--- config.mk ---
export PLATFORM = ihp-sg13g2
export DESIGN_NAME = lorenz_sample_drain
export DESIGN_NICKNAME = d
export VERILOG_FILES = /design/src/rtl/lorenz_sample_drain.sv
export SDC_FILE = /design/constraint.sdc
export NUM_CORES = 1
export LEC_CHECK = 0
export ABC_AREA = 1
export BUFFER_PORTS_ARGS = -buffer_cell sg13g2_buf_2
export CORE_ASPECT_RATIO = 0.75
export CORE_UTILIZATION = 58
export DETAILED_ROUTE_END_ITERATION = 8
export PLACE_DENSITY = 0.82
export SLEW_MARGIN = 40
export SYNTH_ARGS = -nofsm -noshare
export SYNTH_HDL_FRONTEND = slang
export SYNTH_SLANG_ARGS = --single-unit
--- constraint.sdc ---
create_clock -name clock -period 20.9 [get_ports clock]
set_clock_uncertainty 0.1 [all_clocks]
set_input_delay 4.18 -clock clock [delete_from_list [all_inputs] [get_ports clock]]
set_output_delay 4.18 -clock clock [all_outputs]
set_load 0.01 [all_outputs]
--- src/rtl/lorenz_sample_drain.sv ---
// Lorenz integrator consumer: paces stepping, decimates x/y/z, converts to screen scale, buffers in a FWFT FIFO.
// Define LORENZ_SAT_EN to clamp out-of-range coordinates (and flag overflow) instead of wrapping them.
module lorenz_sample_drain #(
  parameter int SIZE  = 64,
  parameter int PNT   = 48,
  parameter int OUT_W = 16,
  parameter int OSH   = 8,
  parameter int DEPTH = 8,
  parameter int DEC_W = 8
) (
  input  logic                         clock,
  input  logic                         reset,
  input  logic                         run,
  input  logic [DEC_W-1:0]             decim,
  input  logic [SIZE-1:0]              x_in,
  input  logic [SIZE-1:0]              y_in,
  input  logic [SIZE-1:0]              z_in,
  output logic                         step,
  output logic                         m_valid,
  input  logic                         m_ready,
  output logic [OUT_W-1:0]             m_x,
  output logic [OUT_W-1:0]             m_y,
  output logic [OUT_W-1:0]             m_z,
  output logic [15:0]                  m_seq,
  output logic [$clog2(DEPTH+1)-1:0]   count,
  output logic                         overflow,
  output logic [1:0]                   fsm_state
);

  localparam int CW = $clog2(DEPTH + 1);
  localparam int PW = $clog2(DEPTH);
  localparam int SH = PNT - OSH;
  localparam logic [CW-1:0] FULL = CW'(DEPTH);

  typedef enum logic [1:0] {IDLE = 2'd0, RUN = 2'd1, HOLD = 2'd2} state_t;
  state_t state, state_n;

  logic [DEC_W-1:0] dec_cnt;
  logic [15:0]      seq_cnt;
  logic [PW-1:0]    wr_ptr, rd_ptr;
  logic [CW-1:0]    count_n;
  logic             push, pop;

  logic [OUT_W-1:0] mem_x [DEPTH];
  logic [OUT_W-1:0] mem_y [DEPTH];
  logic [OUT_W-1:0] mem_z [DEPTH];
  logic [15:0]      mem_seq [DEPTH];

  logic signed [SIZE-1:0] sx, sy, sz;
  logic [OUT_W-1:0]       cx, cy, cz;

  assign sx = $signed(x_in) >>> SH;
  assign sy = $signed(y_in) >>> SH;
  assign sz = $signed(z_in) >>> SH;

`ifdef LORENZ_SAT_EN
  localparam logic signed [SIZE-1:0] OMAX = {{(SIZE-OUT_W+1){1'b0}}, {(OUT_W-1){1'b1}}};
  localparam logic signed [SIZE-1:0] OMIN = {{(SIZE-OUT_W+1){1'b1}}, {(OUT_W-1){1'b0}}};
  logic sat_x, sat_y, sat_z;

  // Returns {saturated, clamped value}.
  function automatic logic [OUT_W:0] clamp(input logic signed [SIZE-1:0] v);
    if (v > OMAX)      clamp = {1'b1, OMAX[OUT_W-1:0]};
    else if (v < OMIN) clamp = {1'b1, OMIN[OUT_W-1:0]};
    else               clamp = {1'b0, v[OUT_W-1:0]};
  endfunction

  assign {sat_x, cx} = clamp(sx);
  assign {sat_y, cy} = clamp(sy);
  assign {sat_z, cz} = clamp(sz);

  always_ff @(posedge clock or posedge reset) begin
    if (reset) overflow <= 1'b0;
    else if (push && (sat_x || sat_y || sat_z)) overflow <= 1'b1;
  end
`else
  logic unused_hi;
  assign cx = sx[OUT_W-1:0];
  assign cy = sy[OUT_W-1:0];
  assign cz = sz[OUT_W-1:0];
  assign unused_hi = ^{sx[SIZE-1:OUT_W], sy[SIZE-1:OUT_W], sz[SIZE-1:OUT_W]};
  assign overflow  = 1'b0;
`endif

  // step comes from registered state only, so m_ready never reaches it combinationally.
  assign step      = (state == RUN);
  assign fsm_state = state;
  assign push      = step && (dec_cnt == '0);
  assign m_valid   = (count != '0);
  assign pop       = m_valid && m_ready;

  assign m_x   = mem_x[rd_ptr];
  assign m_y   = mem_y[rd_ptr];
  assign m_z   = mem_z[rd_ptr];
  assign m_seq = mem_seq[rd_ptr];

  always_comb begin
    count_n = count;
    case ({push, pop})
      2'b10:   count_n = count + 1'b1;
      2'b01:   count_n = count - 1'b1;
      default: count_n = count;
    endcase
  end

  // Next-count lookahead lets the filling push enter HOLD on the same edge,
  // and a pop in HOLD resume stepping one cycle later.
  always_comb begin
    state_n = state;
    case (state)
      IDLE:    if (run) state_n = (count_n == FULL) ? HOLD : RUN;
      RUN:     if (!run) state_n = IDLE;
               else if (count_n == FULL) state_n = HOLD;
      HOLD:    if (!run) state_n = IDLE;
               else if (count_n != FULL) state_n = RUN;
      default: state_n = IDLE;
    endcase
  end

  always_ff @(posedge clock or posedge reset) begin
    if (reset) state <= IDLE;
    else       state <= state_n;
  end

  always_ff @(posedge clock or posedge reset) begin
    if (reset) begin
      dec_cnt <= '0;
      seq_cnt <= '0;
      wr_ptr  <= '0;
      rd_ptr  <= '0;
      count   <= '0;
      for (int i = 0; i < DEPTH; i++) begin
        mem_x[i]   <= '0;
        mem_y[i]   <= '0;
        mem_z[i]   <= '0;
        mem_seq[i] <= '0;
      end
    end else begin
      if (step) dec_cnt <= (dec_cnt == '0) ? decim : dec_cnt - 1'b1;
      if (push) begin
        mem_x[wr_ptr]   <= cx;
        mem_y[wr_ptr]   <= cy;
        mem_z[wr_ptr]   <= cz;
        mem_seq[wr_ptr] <= seq_cnt;
        wr_ptr          <= wr_ptr + 1'b1;
        seq_cnt         <= seq_cnt + 1'b1;
      end
      if (pop) rd_ptr <= rd_ptr + 1'b1;
      count <= count_n;
    end
  end

endmodule

==> Word level (Yosys, flattened, before mapping) <==
Cells that the tools add are included.
{ "totals": {"ramBits": 0, "register_bits": 548, "mem_bits_ro": 0, "latch_bits": 0, "input_bits": 204, "memories": 0, "out_inout_bits": 73, "wordCells": 92} }
{ "op_classes": {"n_eq_ne": 9, "reduce_logical": 7, "n_mul": 0, "n_shift": 0, "bitwise_logic": 2, "n_lt_le_gt_ge": 3, "div": 0, "muxes": 27, "n_addsub": 6} }
{ "ops": {"columns": ["op", "n"], "rows": [
  ["$bwmux 128", 4],
  ["$bmux 16 s3", 4],
  ["$mux 16", 9],
  ["$demux 16 s3", 1],
  ["$add 16x1->16 const B", 1],
  ["$mux 2", 6],
  ["$ge 4x4->1 const B", 2],
  ["$logic_not 8->1", 1],
  ["$mux 8", 1],
  ["$not 3->4", 2],
  ["$pmux 4 s2", 1],
  ["$sub 8x1->8 const B", 1],
  ["$add 3x1->3 const B", 2],
  ["$pmux 2 s3", 1],
  ["$add 4x1->4 const B", 1],
  ["$eq 2x1->1 const B", 2],
  ["$eq 2x2->1 const B", 2],
  ["$eq 4x4->1 const B", 1],
  ["$lt 4x1->1 const B", 1],
  ["$ne 4x4->1 const B", 1],
  ["$reduce_bool 4->1", 1],
  ["$sub 4x1->4 const B", 1],
  ["$logic_and 1x1->1", 3],
  ["$ne 3x2->1 const B", 1],
  ["4 further kinds", 4]
]} }

==> Logic depth before layout (Yosys ltp) <==
Gate-level depths: netlist of run 1.
{ "depth": {"ltp_word": 8, "depth_mapped": 14, "ltp_nobuf": 11} }

==> Least setup slack after synthesis of run 1 <==
Ideal clock, no wire load.
{ "synth_timing": {"kind": "flip-flop to output port", "start": "register rd_ptr[0]", "end": "output port m_y[1]", "stages_incl_launch_ff": 7, "required_ns": 16.620, "setup_slack_ns": 15.642, "arrival_time_ns": 0.978, "path_cell_list": "dfrbpq_1 -> buf_1 -> buf_1 -> buf_1 -> mux2_1 -> a221oi_1 -> a21oi_1"} }
{ "synth_between": {"elab_chain_len": 4} }
{ "synth_rtl": {"columns": ["element", "line_no", "rtl"], "rows": [
  ["from (decl)", "40", "logic [PW-1:0] wr_ptr, rd_ptr;"],
  ["from (signal assigned)", "148", "if (pop) rd_ptr <= rd_ptr + 1'b1;"],
  ["$not 3->4 (implied by the code)", "93", "assign m_y = mem_y[rd_ptr];"],
  ["$bmux 16 s3", "93", null],
  ["$mux 16 (implied by the code) (2 in a row)", "93", null],
  ["to (decl)", "22", "output logic [OUT_W-1:0] m_y,"]
]} }
Every way passes these cells. The select of a mux whose other input is x is not followed.

==> Final worst setup path of run 1 <==
{ "layout_timing": {"start": "register rd_ptr[0]", "end": "output port m_x[2]"} }
{ "layout_between": {"elab_chain_len": 4} }
{ "layout_rtl": {"columns": ["element", "line_no", "rtl"], "rows": [
  ["$not 3->4 (implied by the code)", "92", "assign m_x = mem_x[rd_ptr];"],
  ["$bmux 16 s3", "92", null],
  ["$mux 16 (implied by the code) (2 in a row)", "92", null],
  ["to (decl)", "21", "output logic [OUT_W-1:0] m_x,"]
]} }
Every way passes these cells. The select of a mux whose other input is x is not followed.

==> impl_metrics.csv, run 1 <==
group,metric,value,unit
run_status,run_status,"finished, violations left",
run_status,violations,"max-fanout violations",
detailed_routing,drt_iter0_markers,1232,
yosys,synth.net_count,2764,
timing,worst_slew_pin_slew,456,ps
die,ios,277,
setup_path,worst_setup_path_end_kind,"output pin",
die,die_area,0.0985,mm2
job,maxCapViolCount,0,
yosys,yosysWarnings,1,
die,tap_cells,0,
timing,fin_hold_ws,187,ps
timing,rsz0062_at_grt,"no",
power,p_per_area,56.5,mW/mm2
timing,period_share,0.333,
place,numPortBuffers,131,
detailed_routing,drc,0,
cts,cts.path.max_buffers,3,
yosys,ys_seq_area_frac,0.597,
setup_path,critPathLaunchType,"flop",
timing,setup_viol,0,
global_routing,grt_overflow,0,
min_path,hp-class,"flop to flop",
global_routing,track_usage,0.120,
place,place_hpwl,66.2,mm
cts,cts_root_buf,"buf_16",
cts,clk_pin_slew,20,ps
setup_path,critPathRequiredTime,16620,ps
setup_path,worst_ep_arrival_time,2680,ps
cts,clock-sinks,548,
place,place_ws,14310,ps
die,initial_core_util,0.588,
timing,maxSlewViolCount,0,
yosys,syn_area,0.0450,mm2
cts,htree_levels,4,
detailed_routing,vias_per_cell,6.96,
finish,antennaDiodeCount,0,
setup_path,crit_path_max_fanout,8,
detailed_routing,via_count,20600,
timing,hold_viol_final,0,
place,place_congestion,0.482,
die,die_w,357,um
global_routing,grt_pass1_wl,144,mm
detailed_routing,ant_nets,0,
timing,fmax,144,MHz
detailed_routing,firstDrtPassIters,4,
detailed_routing,wl_per_cell,31.2,um
global_routing,grt_pass1_vias,20800,
power,vdd_ir_drop_max,1580,uV
timing,maxSlewHeadroom,0.818,
cts,cts_hold_buf,0,
timing,setup_ws,13940,ps
finish,area_growth,14.0,%
global_routing,grt_max_degree,17,
finish,nFillCells,3337,
finish,nets,3152,
die,num_rows,63,
global_routing,grt_antenna_before_repair,0,
die,core-area,0.0765,mm2
finish,final_util,0.671,
cts,cts_setup_buffers,0,
yosys,syn_area_per_cell,17.6,um2
finish,drive_above_1_share,0.0838,
yosys,synth_ff_type,"dfrbpq_1",
cts,cts.repair.resized,0,
die,die_y,276,um
timing,fin_crit,6960,ps
setup_path,path_class,"flop to output pin",
yosys,synthCells,2560,
cts,clock_latency,320,ps
timing,fin_tns_setup,0,ps
cts,cts_tree,"built",
detailed_routing,wl,92.3,mm
yosys,ys_types,32,
yosys,yosys_register_bits,548,
power,p_leak,2010,nW
timing,drv_fanout,1,
cts,cts_buffers,86,
[placed cells by master, fill, tap and decap left out]
cell type  synthesis  final
o21ai_1          556    556
nand2_1          551    551
nor2b_2            1      1
nor4_2             1      1
a22oi_1           69     69
buf_2             82    131
a21oi_1           88     88
inv_4              3      4
nor2b_1           22     22
nand2_2            2      2
inv_1            121    121
nand4_1            4      4
xnor2_1           15     15
xor2_1             2      2
a221oi_1          94     94
buf_1             84    381
buf_16             0     97
dfrbpq_1         548    548
nand2b_1         102    102
nor2_2             5      5
nor4_1             8      8
mux2_1            41     41
nor3_2             4      4
and3_1             3      3
inv_2              3      3
nand3_1           56     56
tielo              1      1
a21o_1            16     16
and2_1             1      1
nor3_1             4      4
nor2_1            27     27
[worst max-delay path, stage by stage, from the launching register on]
cell	delay, ps
dfrbpq_1	330
nand2_1	380
inv_1	330
buf_1	260
buf_1	270
buf_1	200
buf_1	220
a221oi_1	140
a22oi_1	120
buf_2	120
[report_power, final]
| group | total, W | switching (W) | internal [W] |
|---|---|---|---|
| registers | 0.00134 | 0.0000113 | 0.00133 |
| clock network | 0.000997 | 0.000322 | 0.000674 |
| logic | 0.000556 | 0.000365 | 0.000191 |
[cell usage after synthesis (2+ instances only)]
cell	n	area, um2
o21ai_1	556	5040
nand2_1	551	4000
dfrbpq_1	548	26800
inv_1	121	659
nand2b_1	102	925
a221oi_1	94	1360
a21oi_1	88	798
buf_1	84	610
buf_2	82	744
a22oi_1	69	749
nand3_1	56	508
buf_4	42	610
mux2_1	41	744
nor2_1	27	196
nor2b_1	22	200
a21o_1	16	203
xnor2_1	15	218
nor4_1	8	87.1
nor2_2	5	54.4
buf_8	4	94.3
nand4_1	4	43.5
nor3_1	4	36.3
nor3_2	4	65.3
and3_1	3	38.1
inv_2	3	21.8
inv_4	3	32.7
nand2_2	2	21.8
xor2_1	2	29.0
[area by class of cell]
cell class                      count  area, um2  area share
Clock buffer                       97       4400      0.0858
Sequential cell                   548      26800       0.523
Inverter                          127        713      0.0139
Multi-Input combinational cell   1672      15400       0.300
Tie cell                            1       7.26    0.000141
Clock inverter                      1       10.9    0.000212
Timing Repair Buffer              512       3950      0.0771
[layer usage]
| metal | routed length [um] | GRT usage | share of wire | vias up |
|---|---|---|---|---|
| Metal1 | - | - | - | 9996 |
| Metal2 | 47200 | 0.293 | 0.51 | 9967 |
| Metal3 | 41300 | 0.192 | 0.45 | 636 |
| Metal4 | 3760 | 0.00223 | 0.041 | 2 |
| Metal5 | 33 | 0 | 0.00036 | - |
[per-stage QoR]
stage | total power [W] | cell area [um2] | instances
after floorplan | 0.00170 | 45000 | 2560
after global placement | 0.00189 | 46900 | 2860
after detailed placement | 0.00190 | 46900 | 2860
after CTS | 0.00290 | 51300 | 2958
after global routing | 0.00299 | 51300 | 2958
final | 0.00290 | 51300 | 2958
[state kept, by name, summed over array words and instances (netlist names)]
register / cells
fsm_state: 2
mem_seq: 128
dec_cnt: 8
mem_y: 128
seq_cnt: 16
wr_ptr: 3
count: 4
mem_z: 128
mem_x: 128
rd_ptr: 3
[path summary, 6_finish.rpt]
kind	start	slack (ps)	endpoint	cells after the start
min in group asynchronous	reset	4020	mem_x[54]$_DFFE_PP0P_	2
hold / removal	mem_x[120]$_DFFE_PP0P_	190	mem_x[120]$_DFFE_PP0P_	2
max in group asynchronous	reset	14870	mem_y[107]$_DFFE_PP0P_	10
setup reg to reg	dec_cnt[1]$_DFFE_PP0P_	18290	mem_z[86]$_DFFE_PP0P_	14
hold reg to reg	mem_x[120]$_DFFE_PP0P_	190	mem_x[120]$_DFFE_PP0P_	2
setup / recovery	rd_ptr[0]$_DFFE_PP0P_	13940	m_x[2]	9
[cells by family after synthesis]
group / synth area share
buf+inv: 0.0616
other cells: 0.000161
mux: 0.0165
simple gates: 0.138
xor+xnor: 0.00548
compound gates: 0.181
flops: 0.597
(Power assumes the default switching activity.)
==> run 2: changes to the inputs <==
==> constraint.sdc (replaced) <==
create_clock -name clock -period 6.5 [get_ports clock]
set_clock_uncertainty 0.1 [all_clocks]
set_input_delay 1.3 -clock clock [delete_from_list [all_inputs] [get_ports clock]]
set_output_delay 1.3 -clock clock [all_outputs]
set_load 0.01 [all_outputs]
==> run 2 against run 1 <==
Effect of this change: the flow still finishes with violations (max-fanout violations); register-to-register slack worse by 14000 ps; count of clock-buffer cells in the layout stayed put; cell count is 0.30% lower; clock power rose to 3.2 times the previous value; global-route usage is 0.091 points higher; hold slack got worse by 1.2 ps; cell area is 0.12% lower; via count grew 0.24%; critical endpoint is now m_y[14]; critical path type unchanged; core utilization decreased by 0.083 points.
==> impl_metrics.csv, run 2 (synthesis results as in run 1) <==
group,metric,value,unit
run_status,run_status,"finished, violations left",
run_status,violations,"max-fanout violations",
power,p_per_area,182,mW/mm2
timing,setup_viol,0,
detailed_routing,via_count,20700,
job,maxCapViolCount,0,
power,power,0.00931,W
timing,drv_fanout,1,
power,vdd_ir_drop_max,8280,uV
setup_path,crit_path_max_fanout,8,
finish,layout_common_cells,"556 x o21ai_1, 551 x nand2_1, 548 x dfrbpq_1",
cts,clock-sinks,548,
die,die_w,357,um
detailed_routing,wl_metal3,41.5,mm
setup_path,worst_ep_arrival_time,2500,ps
setup_path,critPathLaunchType,"flop",
global_routing,grt_pass1_wl,145,mm
finish,drive_above_1_share,0.0844,
setup_path,path_class,"flop to output pin",
setup_path,critPathRequiredTime,5100,ps
cts,cts_setup_buffers,0,
die,ios,277,
global_routing,grt_overflow,0,
timing,maxSlewHeadroom,0.793,
place,numPortBuffers,131,
detailed_routing,firstDrtPassIters,5,
die,die_area,0.0985,mm2
detailed_routing,vias_per_cell,7.00,
timing,maxSlewViolCount,0,
cts,clk_pin_slew,20,ps
detailed_routing,wirelength_metal2,47.1,mm
timing,fin_tns_setup,0,ps
timing,worst_slew_pin_slew,520,ps
global_routing,track_usage,0.120,
cts,clock_latency,320,ps
die,tap_cells,0,
finish,seq_area,0.0268,mm2
setup_path,worst_setup_path_end_kind,"output pin",
min_path,hp-class,"flop to flop",
cts,cts_hold_buf,0,
die,die_y,276,um
finish,nets,3143,
finish,area_growth,13.9,%
detailed_routing,wl,92.8,mm
die,initial_core_util,0.588,
cts,cts_root_buf,"buf_16",
timing,rsz0062_at_grt,"no",
timing,fin_crit,3900,ps
die,core-area,0.0765,mm2
timing,hold_viol_final,0,
cts,cts.repair.resized,0,
place,place_hpwl,66.6,mm
finish,nFillCells,3386,
timing,fmax,256,MHz
cts,cts.path.max_buffers,3,
detailed_routing,ant_nets,0,
finish,final_common_cell,"o21ai_1",
cts,htree_levels,4,
detailed_routing,wl_per_cell,31.5,um
die,num_rows,63,
global_routing,grt_antenna_before_repair,0,
global_routing,grt_pass1_vias,20700,
power,p_leak,2010,nW
finish,multiInputGateArea,0.0154,mm2
cts,cts_tree,"built",
global_routing,grt_max_degree,17,
finish,antennaDiodeCount,0,
detailed_routing,drt_iter0_markers,1416,
place,place_congestion,0.490,
detailed_routing,metal4_length,4.12,mm
detailed_routing,drc,0,
timing,period_share,0.600,
cts,cts_buffers,86,
-- run 2: worst paths after layout --
path                                         from                     end  slack [ps]  depth (start not counted)
max                         rd_ptr[1]$_DFFE_PP0P_                 m_y[14]        2600                         10
min                         mem_z[54]$_DFFE_PP0P_   mem_z[54]$_DFFE_PP0P_         190                          2
max reg2reg                dec_cnt[1]$_DFFE_PP0P_   mem_x[81]$_DFFE_PP0P_        3880                         14
min reg2reg                 mem_z[54]$_DFFE_PP0P_   mem_z[54]$_DFFE_PP0P_         190                          2
max in group asynchronous                   reset   mem_z[74]$_DFFE_PP0P_        3410                          9
min in group asynchronous                   reset  mem_y[126]$_DFFE_PP0P_        1150                          2
-- run 2: routing by layer --
| layer | up-vias | global-route usage | share of wire |
|---|---|---|---|
| Metal1 | 9967 | - | - |
| Metal2 | 9964 | 0.298 | 0.51 |
| Metal3 | 701 | 0.192 | 0.45 |
| Metal4 | 18 | 0.00202 | 0.044 |
| Metal5 | - | 0 | 0.0014 |
-- run 2: power by group --
part           internal (W)  switching, W
Sequential          0.00428     0.0000304
Clock               0.00217       0.00104
Combinational      0.000613       0.00118
-- run 2: per-stage QoR --
| stage | util | cells | setup WS (ps) | hold WS [ps] | cell area [um2] |
|---|---|---|---|---|---|
| 4_1_cts | 0.670 | 2949 | 2560 | 188 | 51200 |
| 6_report | 0.670 | 2949 | 2600 | 186 | 51200 |
| 2_1_floorplan | - | 2560 | 267 | 165 | 45000 |
| 3_5_place_dp | 0.612 | 2851 | 2940 | 180 | 46800 |
| 5_1_grt | 0.670 | 2949 | 2360 | 196 | 51200 |
| 3_3_place_gp | 0.612 | 2851 | 2950 | 175 | 46800 |
-- run 2: area by class of cell --
cell class              count  area share
multi-input cells        1672       0.300
tie cells                   1    0.000142
clock inverters             1    0.000212
clock buffers              97      0.0859
repair buffers            503      0.0759
inverters                 127      0.0140
flip-flops and latches    548       0.524
-- run 2: critical path: stages, from the launching register on --
cell      delay [ps]
dfrbpq_1         240
inv_1            170
nor2_1           280
buf_1            220
buf_1            210
buf_1            280
buf_1            240
buf_1            180
a221oi_1         100
a22oi_1          140
buf_2            130
==> run 3: changes to the inputs <==
==> constraint.sdc (replaced) <==
create_clock -name clock -period 3.71 [get_ports clock]
set_clock_uncertainty 0.1 [all_clocks]
set_input_delay 0.742 -clock clock [delete_from_list [all_inputs] [get_ports clock]]
set_output_delay 0.742 -clock clock [all_outputs]
set_load 0.01 [all_outputs]
==> run 3 against run 2 <==
Effect of this change: the flow still finishes with violations (max-fanout violations); core utilization up 0.15 points; total power increased by 75%; count of clock-buffer cells in the layout is the same; largest power group unchanged; routed wire length fell by 0.62%; die area did not move; sequential cell count unchanged; cell area is 0.22% higher; via count shrank 0.15%; critical endpoint is now m_z[0]; critical path depth shrank 1; sequential share of layout area decreased by 0.11 points; cell count rose by 0.47%.
==> impl_metrics.csv, run 3 (synthesis results as in run 1) <==
group,metric,value,unit
setup_path,path_class,"flop to output pin",
detailed_routing,ant_nets,0,
die,tap_cells,0,
run_status,violations,"max-fanout violations",
die,die_w,357,um
die,ios,277,
die,die_y,276,um
power,pwr-share-comb,0.193,
finish,layout_common_cells,"556 x o21ai_1, 551 x nand2_1, 548 x dfrbpq_1",
place,numPortBuffers,131,
power,power,0.0163,W
timing,period_share,0.840,
cts,clock_latency,320,ps
global_routing,grt_max_degree,17,
timing,fin_tns_setup,0,ps
global_routing,grt_pass1_wl,145,mm
cts,cts.repair.resized,0,
min_path,hp-class,"flop to flop",
timing,fmax,321,MHz
power,p_leak,2000,nW
place,place_congestion,0.480,
cts,htree_levels,4,
timing,rsz0062_at_grt,"no",
power,switching_share,0.241,
die,num_rows,63,
setup_path,cp_slowest_cell,"nor2_1",
detailed_routing,wl_per_cell,31.1,um
cts,cts_tree,"built",
cts,cts.path.max_buffers,3,
detailed_routing,drt_iter0_markers,1380,
cts,cts_setup_buffers,0,
setup_path,cp_common_cell,"buf_1",
job,maxCapViolCount,0,
cts,clk_pin_slew,20,ps
timing,setup_viol,0,
cts,clock-sinks,548,
power,intPower,0.0124,W
setup_path,worst_ep_arrival_time,2280,ps
setup_path,path_cells,"inv_1, nor2_1, buf_1, buf_1, buf_1, buf_1, a221oi_1, a22oi_1, buf_2",
cts,cts_hold_buf,0,
finish,antennaDiodeCount,0,
setup_path,worst_setup_path_end_kind,"output pin",
die,core-area,0.0765,mm2
global_routing,track_usage,0.120,
finish,drive_above_1_share,0.0854,
setup_path,timing.critical_path.slowest_cell_delay,380,ps
power,pwr-share-seq,0.463,
timing,fin_crit,3120,ps
global_routing,grt_pass1_vias,20800,
global_routing,grt_antenna_before_repair,0,
setup_path,critPathRequiredTime,2870,ps
die,die_area,0.0985,mm2
power,p_per_area,318,mW/mm2
power,vdd_ir_drop_max,6240,uV
finish,final_common_cell,"o21ai_1",
run_status,run_status,"finished, violations left",
timing,drv_fanout,1,
cts,cts_root_buf,"buf_16",
place,place_hpwl,67.0,mm
die,initial_core_util,0.588,
timing,maxSlewViolCount,0,
timing,worst_slew_pin_slew,571,ps
global_routing,grt_overflow,0,
cts,cts_buffers,86,
detailed_routing,via_count,20600,
detailed_routing,wl,92.3,mm
setup_path,r2r_setup_slack,1410,ps
timing,hold_viol_final,0,
power,p_sw,0.00393,W
setup_path,critPathLaunchType,"flop",
finish,nets,3157,
detailed_routing,drc,0,
timing,maxSlewHeadroom,0.772,
detailed_routing,firstDrtPassIters,5,
detailed_routing,vias_per_cell,6.96,
finish,area_growth,14.1,%
setup_path,crit_path_max_fanout,8,
power,clkPwrFrac,0.344,
## run 3: metrics by stage
stage / cells / area [um2] / util / setup slack (ps) / hold slack (ps)
final: 2963 / 51300 / 0.671 / 592 / 182
after detailed placement: 2865 / 46900 / 0.614 / 948 / 179
after global placement: 2865 / 46900 / 0.614 / 977 / 174
after global routing: 2963 / 51300 / 0.671 / 382 / 199
after floorplan: 2560 / 45000 / - / 313 / 165
after CTS: 2963 / 51300 / 0.671 / 570 / 186
## run 3: routing by layer
| metal | up-vias | global-route usage | part of all wire | wire, um |
|---|---|---|---|---|
| Metal2 | 9913 | 0.294 | 0.50 | 46300 |
| Metal4 | 11 | 0.000945 | 0.042 | 3910 |
| Metal5 | - | 0 | 0.00087 | 80 |
| Metal3 | 690 | 0.195 | 0.45 | 41900 |
| Metal1 | 10000 | - | - | - |
## run 3: cell type report
cell class                 count  area (um2)
sequential                   548       26800
fill                        3398       25100
multi-input combinational   1672       15400
clock buffer                  97        4400
timing repair buffer         517        4000
inverter                     127         719
clock inverter                 1        10.9
tie                            1        7.26
## run 3: final timing paths
check / from / end / cells after the start
hold / removal: mem_z[104]$_DFFE_PP0P_ / mem_z[104]$_DFFE_PP0P_ / 2
setup / recovery: rd_ptr[1]$_DFFE_PP0P_ / m_z[0] / 9
max in group asynchronous: reset / mem_seq[126]$_DFFE_PP0P_ / 7
hold reg to reg: mem_z[104]$_DFFE_PP0P_ / mem_z[104]$_DFFE_PP0P_ / 2
setup reg to reg: dec_cnt[1]$_DFFE_PP0P_ / mem_y[37]$_DFFE_PP0P_ / 12
min in group asynchronous: reset / mem_y[29]$_DFFE_PP0P_ / 3
## run 3: power by group through the flow
stage	clock (W)	sequential, W	combinational [W]
final	0.00560	0.00756	0.00315
after global routing	0.00583	0.00757	0.00346
after CTS	0.00561	0.00756	0.00315
after detailed placement	0	0.00761	0.00312
after global placement	0	0.00761	0.00307
after floorplan	0	0.00763	0.00177
## run 3: worst max-delay path: cells and delay by family, from the launching register on
family,cells,cell delay (ps)
and+or+nand+nor,1,380
DFF,1,210
AOI/OAI and AO/OA,2,230
buffers and inverters,6,1140
